`src/rtl/psram_clk_reset_seq.sv`:
```
// Clock/reset sequencer for the PSRAM controller: qualifies PLL lock, holds the
// controller in reset, waits out PSRAM power-up, then handshakes the init sequence.
module psram_clk_reset_seq #(
  parameter int FREQ_HZ      = 81000000,
  parameter int POWERUP_US   = 150,
  parameter int LOCK_STABLE  = 1024,
  parameter int SYNC_STAGES  = 2,
  parameter int INIT_TIMEOUT = 4096
) (
  input  logic       clk,
  input  logic       rst,
  input  logic       pll_lock,
  input  logic       init_ack,
  output logic       ctrl_reset,
  output logic       init_req,
  output logic       ready,
  output logic       fault,
  output logic [2:0] state
);

  localparam int POWERUP_CYCLES = (FREQ_HZ / 1000000) * POWERUP_US;
  localparam int MAX_LP  = (LOCK_STABLE > POWERUP_CYCLES) ? LOCK_STABLE : POWERUP_CYCLES;
  localparam int CNT_MAX = (MAX_LP > INIT_TIMEOUT) ? MAX_LP : INIT_TIMEOUT;
  localparam int CNT_W   = (CNT_MAX > 1) ? $clog2(CNT_MAX) : 1;
  localparam int SYNC_N  = (SYNC_STAGES < 2) ? 2 : SYNC_STAGES;

  localparam logic [CNT_W-1:0] LOCK_LAST    = CNT_W'(LOCK_STABLE - 1);
  localparam logic [CNT_W-1:0] POWERUP_LAST = CNT_W'(POWERUP_CYCLES - 1);
  localparam logic [CNT_W-1:0] INIT_LAST    = CNT_W'(INIT_TIMEOUT - 1);

  typedef enum logic [2:0] {
    WAIT_LOCK = 3'd0,
    LOCK_QUAL = 3'd1,
    POWERUP   = 3'd2,
    INIT      = 3'd3,
    READY     = 3'd4,
    FAULT     = 3'd5
  } state_t;

  state_t            state_reg, state_next;
  logic [CNT_W-1:0]  cnt_reg, cnt_next;
  logic [SYNC_N-1:0] sync_reg;
  logic              lock_s;

  // pll_lock is asynchronous to clk; this chain is its only consumer
  always_ff @(posedge clk or posedge rst) begin
    if (rst) sync_reg <= '0;
    else     sync_reg <= {sync_reg[SYNC_N-2:0], pll_lock};
  end

  assign lock_s = sync_reg[SYNC_N-1];

  always_ff @(posedge clk or posedge rst) begin
    if (rst) begin
      state_reg <= WAIT_LOCK;
      cnt_reg   <= '0;
    end else begin
      state_reg <= state_next;
      cnt_reg   <= cnt_next;
    end
  end

  always_comb begin
    state_next = state_reg;
    cnt_next   = cnt_reg;
    // Loss of lock outranks everything, including a simultaneous init_ack
    if (state_reg != WAIT_LOCK && !lock_s) begin
      state_next = WAIT_LOCK;
      cnt_next   = '0;
    end else begin
      unique case (state_reg)
        WAIT_LOCK: begin
          cnt_next = '0;
          if (lock_s) state_next = LOCK_QUAL;
        end
        LOCK_QUAL: begin
          if (cnt_reg == LOCK_LAST) begin
            state_next = POWERUP;
            cnt_next   = '0;
          end else begin
            cnt_next = cnt_reg + CNT_W'(1);
          end
        end
        POWERUP: begin
          if (cnt_reg == POWERUP_LAST) begin
            state_next = INIT;
            cnt_next   = '0;
          end else begin
            cnt_next = cnt_reg + CNT_W'(1);
          end
        end
        INIT: begin
          if (init_ack) begin
            state_next = READY;
            cnt_next   = '0;
          end else if (cnt_reg == INIT_LAST) begin
            state_next = FAULT;
            cnt_next   = '0;
          end else begin
            cnt_next = cnt_reg + CNT_W'(1);
          end
        end
        READY, FAULT: begin
          state_next = state_reg;
        end
        default: begin
          state_next = WAIT_LOCK;
          cnt_next   = '0;
        end
      endcase
    end
  end

  always_comb begin
    ctrl_reset = 1'b0;
    init_req   = 1'b0;
    ready      = 1'b0;
    fault      = 1'b0;
    unique case (state_reg)
      WAIT_LOCK, LOCK_QUAL: ctrl_reset = 1'b1;
      INIT:                 init_req   = 1'b1;
      READY:                ready      = 1'b1;
      FAULT:                fault      = 1'b1;
      default:              ctrl_reset = (state_reg != POWERUP);
    endcase
  end

  assign state = state_reg;

endmodule

```
`config.mk`:
```
export PLATFORM = asap7
export DESIGN_NAME = psram_clk_reset_seq
export DESIGN_NICKNAME = d
export VERILOG_FILES = /design/src/rtl/psram_clk_reset_seq.sv
export SDC_FILE = /design/constraint.sdc
export NUM_CORES = 1
export LEC_CHECK = 0
export BUFFER_PORTS_ARGS = -buffer_cell BUFx4_ASAP7_75t_R
export CAP_MARGIN = 20
export CELL_PAD_IN_SITES_DETAIL_PLACEMENT = 0
export CELL_PAD_IN_SITES_GLOBAL_PLACEMENT = 1
export CORE_ASPECT_RATIO = 1.25
export CORE_MARGIN = 1
export CORE_UTILIZATION = 40
export CORNER = WC
export DETAILED_ROUTE_END_ITERATION = 6
export PLACE_DENSITY_LB_ADDON = 0.1
export SLEW_MARGIN = 5
export SYNTH_ARGS = -nofsm -noshare
export SYNTH_HDL_FRONTEND = slang
export SYNTH_SLANG_ARGS = --single-unit
export TNS_END_PERCENT = 30
```
`constraint.sdc`:
```
# times in ps, capacitances in fF
create_clock -name clk -period 470 [get_ports clk]
set_input_delay 47 -clock clk [delete_from_list [all_inputs] [get_ports clk]]
set_output_delay 47 -clock clk [all_outputs]
set_load 1 [all_outputs]
```
==> results.sh, run 1 <==
export IMPL_max_slew_margin_rel=0.206
export IMPL_dpl_hpwl_um=276
export IMPL_cp_max_fo=6
export IMPL_final_common_cell="BUFx2"
export IMPL_track_usage=0.0598
export IMPL_tritoncts="built"
export IMPL_route_detailed_drc=0
export IMPL_worst_ir_drop_vdd_uv=3150
export IMPL_coreArea_um2=40.9
export IMPL_instances_no_fill=224
export IMPL_overflow=0
export IMPL_wl_per_cell_um=1.52
export IMPL_htreeDepth=1
export IMPL_power_density_nw_per_um2=5290
export IMPL_grt_pass1_wl_um=559
export IMPL_finalHoldViolations=0
export IMPL_min_path_type="in -> reg"
export IMPL_clk_pin_slew_ps=50
export IMPL_cts_made_buffers=3
export IMPL_synth_seq_area_share=0.418
export IMPL_synthCells=122
export IMPL_place_inst=218
export IMPL_cp_arrival_ps=525
export IMPL_ys_warn_count=1
export IMPL_fin_nets=177
export IMPL_yosysTopAreaCellShare=0.418
export IMPL_ioPinCount=11
export IMPL_cp_cell_sequence="OR4x1 > OR2x2 > OA211x2 > OR4x1 > BUFx2 > AND2x2"
export IMPL_synth_area_um2=17.2
export IMPL_worstSetupPathType="reg -> reg"
export IMPL_ys_top_cells_by_area="DFFASRHQNx1 (42%), AND3x1 (7.1%), OAI21x1 (6.1%)"
export IMPL_syn_mean_instance_area_um2=0.141
export IMPL_worst_path_most_repeated_cell="OR4x1"
export IMPL_ys_ff_latch=19
export IMPL_dieHeight_um=9.34
export IMPL_die_w_um=7.87
export IMPL_hold_ws_ps=9.65
export IMPL_rsz0062_at_grt="false"
export IMPL_crit_slowest_cell="DFFASRHQNx1"
export IMPL_finalSetupTns_ps=0
export IMPL_vias_per_cell=5.96
export IMPL_drt_total_wl_um=341
export IMPL_status="finished, final reports clean"
export IMPL_placementRows=26
export IMPL_gp_congestion=0.485
export IMPL_start_kind="flip-flop"
export IMPL_antenna_cells=0
export IMPL_worst_pin_slew_ps=254
export IMPL_critical_path_max_stage_delay_ps=121
export IMPL_num_vias=1336
export IMPL_p_leak_nw=237
export IMPL_drt_pass1_iter_count=3
export IMPL_portBuffers=10
export IMPL_max_freq_mhz=2180
export IMPL_dieArea_um2=73.4
export IMPL_drv_cap=0
export IMPL_period_needed_ps=458
export IMPL_skew_ps=5.90
export IMPL_layout_drive_gt1_share=0.395
export IMPL_clockRootBuffer="BUFx2"
export IMPL_grt_pass1_vias=1210
export IMPL_finalMaxSlewViolations=0
export IMPL_yosysTopAreaCell="DFFASRHQNx1"
export IMPL_ant_nets=0
export IMPL_clock_latency_ps=68
export IMPL_grt_start_max_net_pins=20
export IMPL_ys_types=28
export IMPL_dr_first_iter_drc_count=50
export IMPL_syn_to_final_growth_pct=26.5
export IMPL_crit_path_end_kind="flip-flop"
export IMPL_min_period_over_period=0.974
export IMPL_required_ps=537
export IMPL_largest_reg_flops=14
export IMPL_clock_path_buffers=2
export IMPL_total_power_w=0.000115
export IMPL_initial_core_util=0.421
export IMPL_clock_sinks=19
export IMPL_setup_viol=0
export IMPL_final_cell_mix="BUFx2 (27), DFFASRHQNx1 (19), TIEHIx1 (19), AND3x1 (14), INVx1 (13)"
critical path, delay by kind of cell, from the launching register on:
family | cells | cell delay, ps
buffers and inverters | 1 | 49
AND/OR/NAND/NOR | 4 | 231
flip-flops | 1 | 121
AO/OA/AOI/OAI | 1 | 54
where the power goes:
group	switching [W]	internal [W]	total, W
registers	0.00000596	0.0000297	0.0000357
logic	0.0000289	0.0000324	0.0000615
clock network	0.0000113	0.00000675	0.0000180
total	0.0000462	0.0000688	0.000115
timing repair:
| item | 4_1_cts | 5_1_grt |
|---|---|---|
| setup buffers | 0 | 1 |
| setup endpoints to repair | 0 | 2 |
| hold endpoints to repair | 1 | 0 |
| hold buffers | 1 | 0 |
| resized for setup | 0 | 1 |
cells in the mapped netlist (all sizes together):
cell type	count
AO21	1
AOI21	1
XOR2	3
DFFASRHQN	19
OR5	4
AND2	5
NAND2	5
OR3	7
AND5	1
TIEHI	1
AOI211	1
INV	14
NOR2	4
OAI21	9
OA21	3
AND3	14
AND4	3
AOI22	1
OA211	5
OR2	6
OR4	7
XNOR2	2
BUF	6
layer usage:
layer  wire length [um]  vias up  part of all wire  track usage
M5                    5        0             0.015       0.0150
M6                    0        0                 0            0
M1                    -      509                 -            -
M3                  198       53              0.58        0.137
M7                    0        -                 0            0
M4                   20        7             0.059       0.0135
M2                  116      767              0.34        0.121
cell type report:
cell class / count / area (um^2)
Fill cell: 247 / 19.2
Multi-Input combinational cell: 82 / 8.53
Sequential cell: 19 / 7.20
Timing Repair Buffer: 34 / 2.78
Tap cell: 52 / 1.52
Tie cell: 19 / 0.831
Inverter: 14 / 0.627
Clock buffer: 4 / 0.292
stage by stage:
stage	util	cell area, um^2	setup slack, ps
6_report	0.532	21.8	12.0
5_1_grt	0.532	21.8	3.70
4_1_cts	0.530	21.7	7.91
3_5_place_dp	0.521	21.3	15.8
3_3_place_gp	0.521	21.3	20.5
2_1_floorplan	-	18.0	8.50
final timing paths:
check | start | slack, ps | cells after the start | endpoint
worst min-delay path | pll_lock | 10 | 2 | sync_reg[0]
worst max-delay path | cnt_reg[0] | 12 | 6 | cnt_reg[10]
max in group asynchronous | rst | 370 | 2 | state[1]
min in group asynchronous | rst | 50 | 2 | sync_reg[0]
worst max register to register | cnt_reg[0] | 12 | 6 | cnt_reg[10]
worst min register to register | sync_reg[0] | 67 | 1 | sync_reg[1]
cell families after synthesis:
logic type / synth area share
and+or+nand+nor: 0.306
other: 0.00254
buffers and inverters: 0.0838
AOI/OAI and AO/OA: 0.143
xor gates and xnor gates: 0.0466
DFF: 0.418
(Power assumes the default switching activity.)
==> run 2, diff against run 1 <==
--- a/config.mk
+++ b/config.mk
@@ -7,14 +7,11 @@
 export LEC_CHECK = 0
 export BUFFER_PORTS_ARGS = -buffer_cell BUFx4_ASAP7_75t_R
 export CAP_MARGIN = 20
-export CELL_PAD_IN_SITES_DETAIL_PLACEMENT = 0
-export CELL_PAD_IN_SITES_GLOBAL_PLACEMENT = 1
 export CORE_ASPECT_RATIO = 1.25
 export CORE_MARGIN = 1
 export CORE_UTILIZATION = 40
 export CORNER = WC
 export DETAILED_ROUTE_END_ITERATION = 6
-export PLACE_DENSITY_LB_ADDON = 0.1
 export SLEW_MARGIN = 5
 export SYNTH_ARGS = -nofsm -noshare
 export SYNTH_HDL_FRONTEND = slang
==> constraint.sdc (replaced) <==
# times in ps, capacitances in fF
create_clock -name clk -period 470 [get_ports clk]
set_input_delay 94 -clock clk [delete_from_list [all_inputs] [get_ports clk]]
set_output_delay 94 -clock clk [all_outputs]
set_load 1 [all_outputs]
==> run 2 against run 1 <==
Net effect: cell area is 1.7% lower; critical path depth is 2 lower; worst hold slack better by 22 ps; setup slack better by 3.9 ps; final cell count is 2.2% lower; highest routed layer unchanged; global-route usage is 0.22 points lower.
==> results.sh, run 2 (synthesis results as in run 1) <==
export IMPL_status="finished, final reports clean"
export IMPL_die_w_um=7.87
export IMPL_reg2reg_slack_ps=19
export IMPL_min_period_over_period=0.966
export IMPL_dr_first_iter_drc_count=32
export IMPL_grt_start_max_net_pins=20
export IMPL_num_vias=1226
export IMPL_crit_slowest_cell="DFFASRHQNx1"
export IMPL_worst_pin_slew_ps=251
export IMPL_dieArea_um2=73.4
export IMPL_dieHeight_um=9.34
export IMPL_finalMaxSlewViolations=0
export IMPL_grt_pass1_wl_um=535
export IMPL_p_leak_nw=231
export IMPL_final_common_cell="BUFx2"
export IMPL_drt_total_wl_um=312
export IMPL_rsz0062_at_grt="false"
export IMPL_clockRootBuffer="BUFx2"
export IMPL_min_path_type="in -> reg"
export IMPL_htreeDepth=1
export IMPL_intPower_w=0.0000666
export IMPL_placementRows=26
export IMPL_dpl_hpwl_um=255
export IMPL_switching_share=0.395
export IMPL_placed_area_um2=21.1
export IMPL_gp_congestion=0.483
export IMPL_cp_arrival_ps=360
export IMPL_tritoncts="built"
export IMPL_final_cell_mix="BUFx2 (22), DFFASRHQNx1 (19), TIEHIx1 (19), AND3x1 (14), INVx1 (13)"
export IMPL_switchingPower_w=0.0000435
export IMPL_track_usage=0.0576
export IMPL_setup_viol=0
export IMPL_post_cts_resized=0
export IMPL_dpl_worst_slack_ps=26.5
export IMPL_cp_max_fo=7
export IMPL_p_clk_frac=0.160
export IMPL_power_density_nw_per_um2=5150
export IMPL_route_detailed_drc=0
export IMPL_antenna_cells=0
export IMPL_comb_power_share=0.529
export IMPL_finalSetupTns_ps=0
export IMPL_start_kind="flip-flop"
export IMPL_n_fill_cell=238
export IMPL_drt_pass1_iter_count=2
export IMPL_seqPwrFrac=0.311
export IMPL_period_needed_ps=454
export IMPL_cts_made_buffers=3
export IMPL_post_cts_setup_buffers=0
export IMPL_syn_to_final_growth_pct=24.4
export IMPL_max_slew_margin_rel=0.216
export IMPL_ant_nets=0
export IMPL_cp_cell_sequence="INVx1 > BUFx2 > AND3x1 > BUFx4"
export IMPL_portBuffers=10
export IMPL_clock_path_buffers=2
export IMPL_worstSetupPathType="reg -> out"
export IMPL_vias_per_cell=5.60
export IMPL_required_ps=376
export IMPL_clock_sinks=19
export IMPL_critical_path_max_stage_delay_ps=136
export IMPL_clk_pin_slew_ps=47
export IMPL_coreArea_um2=40.9
export IMPL_crit_path_end_kind="output port"
export IMPL_multi_input_area_um2=8.53
export IMPL_clock_latency_ps=67
export IMPL_drv_cap=0
export IMPL_initial_core_util=0.421
export IMPL_fin_nets=172
export IMPL_max_freq_mhz=2200
export IMPL_layout_drive_gt1_share=0.377
export IMPL_worst_ir_drop_vdd_uv=2470
export IMPL_ff_latch_area_um2=7.20
export IMPL_skew_ps=5.86
export IMPL_setup_ws_ps=16.0
export IMPL_wl_per_cell_um=1.42
export IMPL_grt_pass1_vias=1180
export IMPL_finalHoldViolations=0
export IMPL_cp_buffers_inverters=3
export IMPL_ctsHoldBuffers=0
export IMPL_ioPinCount=11
export IMPL_design_area_um2=21.4
export IMPL_path_delay_family="flip-flops"
export IMPL_largest_reg_flops=14
export IMPL_overflow=0
[run 2: final cells by class]
| type | instances | share of cell area |
|---|---|---|
| clock buffer | 4 | 0.0136 |
| tie | 19 | 0.0388 |
| tap | 52 | 0.0708 |
| sequential | 19 | 0.336 |
| timing repair buffer | 29 | 0.113 |
| multi-input combinational | 82 | 0.398 |
| inverter | 14 | 0.0293 |
[run 2: worst register-to-register path, delay by kind of cell (launching register included)]
family                 cells  stage delay (ps)
AO/OA/AOI/OAI              1               54
flip-flops                 1              102
buffers and inverters      1               48
AND/OR/NAND/NOR            4              246
[run 2: metrics by stage]
stage | total power [W] | cells | util | hold WS [ps]
2_1_floorplan | 0.0000791 | 140 | - | 67.2
3_5_place_dp | 0.0000938 | 215 | 0.516 | 69.7
5_1_grt | 0.000116 | 219 | 0.523 | 25.6
3_3_place_gp | 0.0000937 | 215 | 0.516 | 68.6
6_report | 0.000110 | 219 | 0.523 | 31.4
4_1_cts | 0.000111 | 219 | 0.523 | 30.1
[run 2: power by group through the flow]
stage          registers [W]  clock network, W   logic, W
6_report           0.0000343         0.0000176  0.0000584
5_1_grt            0.0000346         0.0000191  0.0000618
3_3_place_gp       0.0000352                 0  0.0000584
2_1_floorplan      0.0000351                 0  0.0000440
3_5_place_dp       0.0000352                 0  0.0000586
4_1_cts            0.0000344         0.0000180  0.0000589
[run 2: final timing paths]
path,depth (start not counted),from,to
setup / recovery,4,state[2],ready
hold / removal,1,pll_lock,sync_reg[0]
setup reg to reg,6,cnt_reg[9],cnt_reg[2]
hold reg to reg,1,sync_reg[0],sync_reg[1]
max in group asynchronous,2,rst,cnt_reg[2]
min in group asynchronous,2,rst,state[1]
[run 2: per-layer routing]
metal  up-vias  GRT usage  routed length (um)
M7           -          0                   0
M6           0          0                   0
M5           0     0.0208                   6
M4           7     0.0135                  13
M3          30      0.122                 168
M2         690      0.123                 123
M1         499          -                   -
==> run 3, diff against run 2 <==
--- a/config.mk
+++ b/config.mk
@@ -6,7 +6,6 @@
 export NUM_CORES = 1
 export LEC_CHECK = 0
 export BUFFER_PORTS_ARGS = -buffer_cell BUFx4_ASAP7_75t_R
-export CAP_MARGIN = 20
 export CORE_ASPECT_RATIO = 1.25
 export CORE_MARGIN = 1
 export CORE_UTILIZATION = 40
==> constraint.sdc (replaced) <==
# times in ps, capacitances in fF
create_clock -name clk -period 480 [get_ports clk]
set_input_delay 96 -clock clk [delete_from_list [all_inputs] [get_ports clk]]
set_output_delay 96 -clock clk [all_outputs]
set_load 1 [all_outputs]
==> run 3 against run 2 <==
Net effect: setup slack better by 7.6 ps; via count up 2.3%; count of clock-buffer cells in the layout unchanged; highest routed layer unchanged; flip-flop and latch count unchanged; sequential power down 3%; register-to-register slack better by 7 ps; critical path type unchanged; wire length up 5.1%; clock skew up 1.1 ps; final cell count down 0.91%.
==> results.sh, run 3 (synthesis results as in run 1) <==
export IMPL_grtUsagem2=0.128
export IMPL_dieArea_um2=73.4
export IMPL_cp_cell_sequence="INVx1 > BUFx2 > AND3x1 > BUFx4"
export IMPL_clockRootBuffer="BUFx2"
export IMPL_clock_path_buffers=2
export IMPL_track_usage=0.0605
export IMPL_dieHeight_um=9.34
export IMPL_worst_ir_drop_vdd_uv=3300
export IMPL_max_freq_mhz=2190
export IMPL_use_m3=0.134
export IMPL_cts_made_buffers=3
export IMPL_die_w_um=7.87
export IMPL_cp_arrival_ps=360
export IMPL_status="finished, final reports clean"
export IMPL_drt_total_wl_um=328
export IMPL_p_leak_nw=228
export IMPL_worstSetupPathType="reg -> out"
export IMPL_gp_congestion=0.487
export IMPL_dpl_hpwl_um=263
export IMPL_antenna_cells=0
export IMPL_wl_m3_um=183
export IMPL_clock_sinks=19
export IMPL_setup_viol=0
export IMPL_largest_reg_flops=14
export IMPL_overflow=0
export IMPL_rsz0062_at_grt="false"
export IMPL_drt_pass1_iter_count=4
export IMPL_wl_m2_um=121
export IMPL_clk_pin_slew_ps=49
export IMPL_worst_pin_slew_ps=253
export IMPL_crit_slowest_cell="DFFASRHQNx1"
export IMPL_syn_to_final_growth_pct=23.5
export IMPL_grt_pass1_wl_um=568
export IMPL_coreArea_um2=40.9
export IMPL_clock_latency_ps=69
export IMPL_min_period_over_period=0.951
export IMPL_finalMaxSlewViolations=0
export IMPL_critical_path_max_stage_delay_ps=137
export IMPL_post_cts_resized=0
export IMPL_r2r_cells=6
export IMPL_cp_max_fo=7
export IMPL_finalSetupTns_ps=0
export IMPL_post_cts_setup_buffers=0
export IMPL_num_vias=1254
export IMPL_drv_cap=0
export IMPL_start_kind="flip-flop"
export IMPL_setup_ws_ps=23.6
export IMPL_final_common_cell="BUFx2"
export IMPL_final_cell_mix="BUFx2 (21), DFFASRHQNx1 (19), TIEHIx1 (19), AND3x1 (14), INVx1 (13)"
export IMPL_route_detailed_drc=0
export IMPL_ant_nets=0
export IMPL_max_slew_margin_rel=0.208
export IMPL_fin_nets=170
export IMPL_tritoncts="built"
export IMPL_dr_first_iter_drc_count=22
export IMPL_path_delay_family="flip-flops"
export IMPL_grt_start_max_net_pins=20
export IMPL_n_fill_cell=231
export IMPL_dpl_worst_slack_ps=35.0
export IMPL_initial_core_util=0.421
export IMPL_instances_no_fill=217
export IMPL_crit_cells=4
export IMPL_grt_pass1_vias=1247
export IMPL_ioPinCount=11
export IMPL_min_path_type="in -> reg"
export IMPL_finalHoldViolations=0
export IMPL_placementRows=26
export IMPL_place_inst=213
export IMPL_ctsHoldBuffers=0
export IMPL_wl_per_cell_um=1.51
export IMPL_portBuffers=10
export IMPL_whs_path_depth=1
export IMPL_use_m4=0.0129
export IMPL_vias_per_cell=5.78
export IMPL_cp_buffers_inverters=3
export IMPL_skew_ps=6.93
export IMPL_htreeDepth=1
export IMPL_m4_length_um=18
export IMPL_required_ps=384
export IMPL_crit_path_end_kind="output port"
export IMPL_period_needed_ps=456
export IMPL_top_usage_layer="M3"
export IMPL_power_density_nw_per_um2=5090
export IMPL_layout_drive_gt1_share=0.370
run 3: cell count changes in the layout (fill, tap and decap cells not counted):
cell / delta
BUFx2: -1
BUFx3: -1
run 3: per-layer routing:
metal | share of wire | up-vias
M1 | - | 495
M2 | 0.37 | 699
M3 | 0.56 | 53
M4 | 0.055 | 7
M5 | 0.015 | 0
M6 | 0 | 0
M7 | 0 | -
run 3: through the flow:
step	power (W)	hold slack, ps	instance area [um^2]	utilization
floorplan	0.0000775	67.2	18.0	-
global placement	0.0000906	68.7	21.0	0.512
detailed placement	0.0000909	68.8	21.0	0.512
CTS	0.000109	31.3	21.3	0.519
global route	0.000113	28.7	21.3	0.519
finish	0.000108	32.3	21.3	0.519
run 3: worst register-to-register path: stages (launching register included):
cell and delay (ps):
DFFASRHQNx1 124, OR4x1 70, OR2x2 50, OA211x2 55, OR4x1 69, BUFx2 47
AND2x2 36
run 3: worst paths after layout:
| check | startpoint | end | slack, ps |
|---|---|---|---|
| min in group asynchronous | rst | state[0] | 97 |
| max in group asynchronous | rst | cnt_reg[1] | 331 |
| setup reg to reg | cnt_reg[3] | cnt_reg[2] | 25 |
| hold reg to reg | sync_reg[0] | sync_reg[1] | 68 |
| hold / removal | pll_lock | sync_reg[0] | 32 |
| setup / recovery | state[2] | fault | 24 |
run 3: final cells by class:
cell class | instances | area (um^2) | share of cell area
Multi-Input combinational cell | 82 | 8.53 | 0.401
Sequential cell | 19 | 7.20 | 0.339
Timing Repair Buffer | 27 | 2.26 | 0.106
Tap cell | 52 | 1.52 | 0.0713
Tie cell | 19 | 0.831 | 0.0391
Inverter | 14 | 0.627 | 0.0295
Clock buffer | 4 | 0.292 | 0.0137
run 3: where the power goes:
part	total [W]	switching [W]	internal, W
Combinational	0.0000569	0.0000282	0.0000285
Clock	0.0000180	0.0000114	0.00000661
Sequential	0.0000333	0.00000427	0.0000290
Total	0.000108	0.0000439	0.0000641
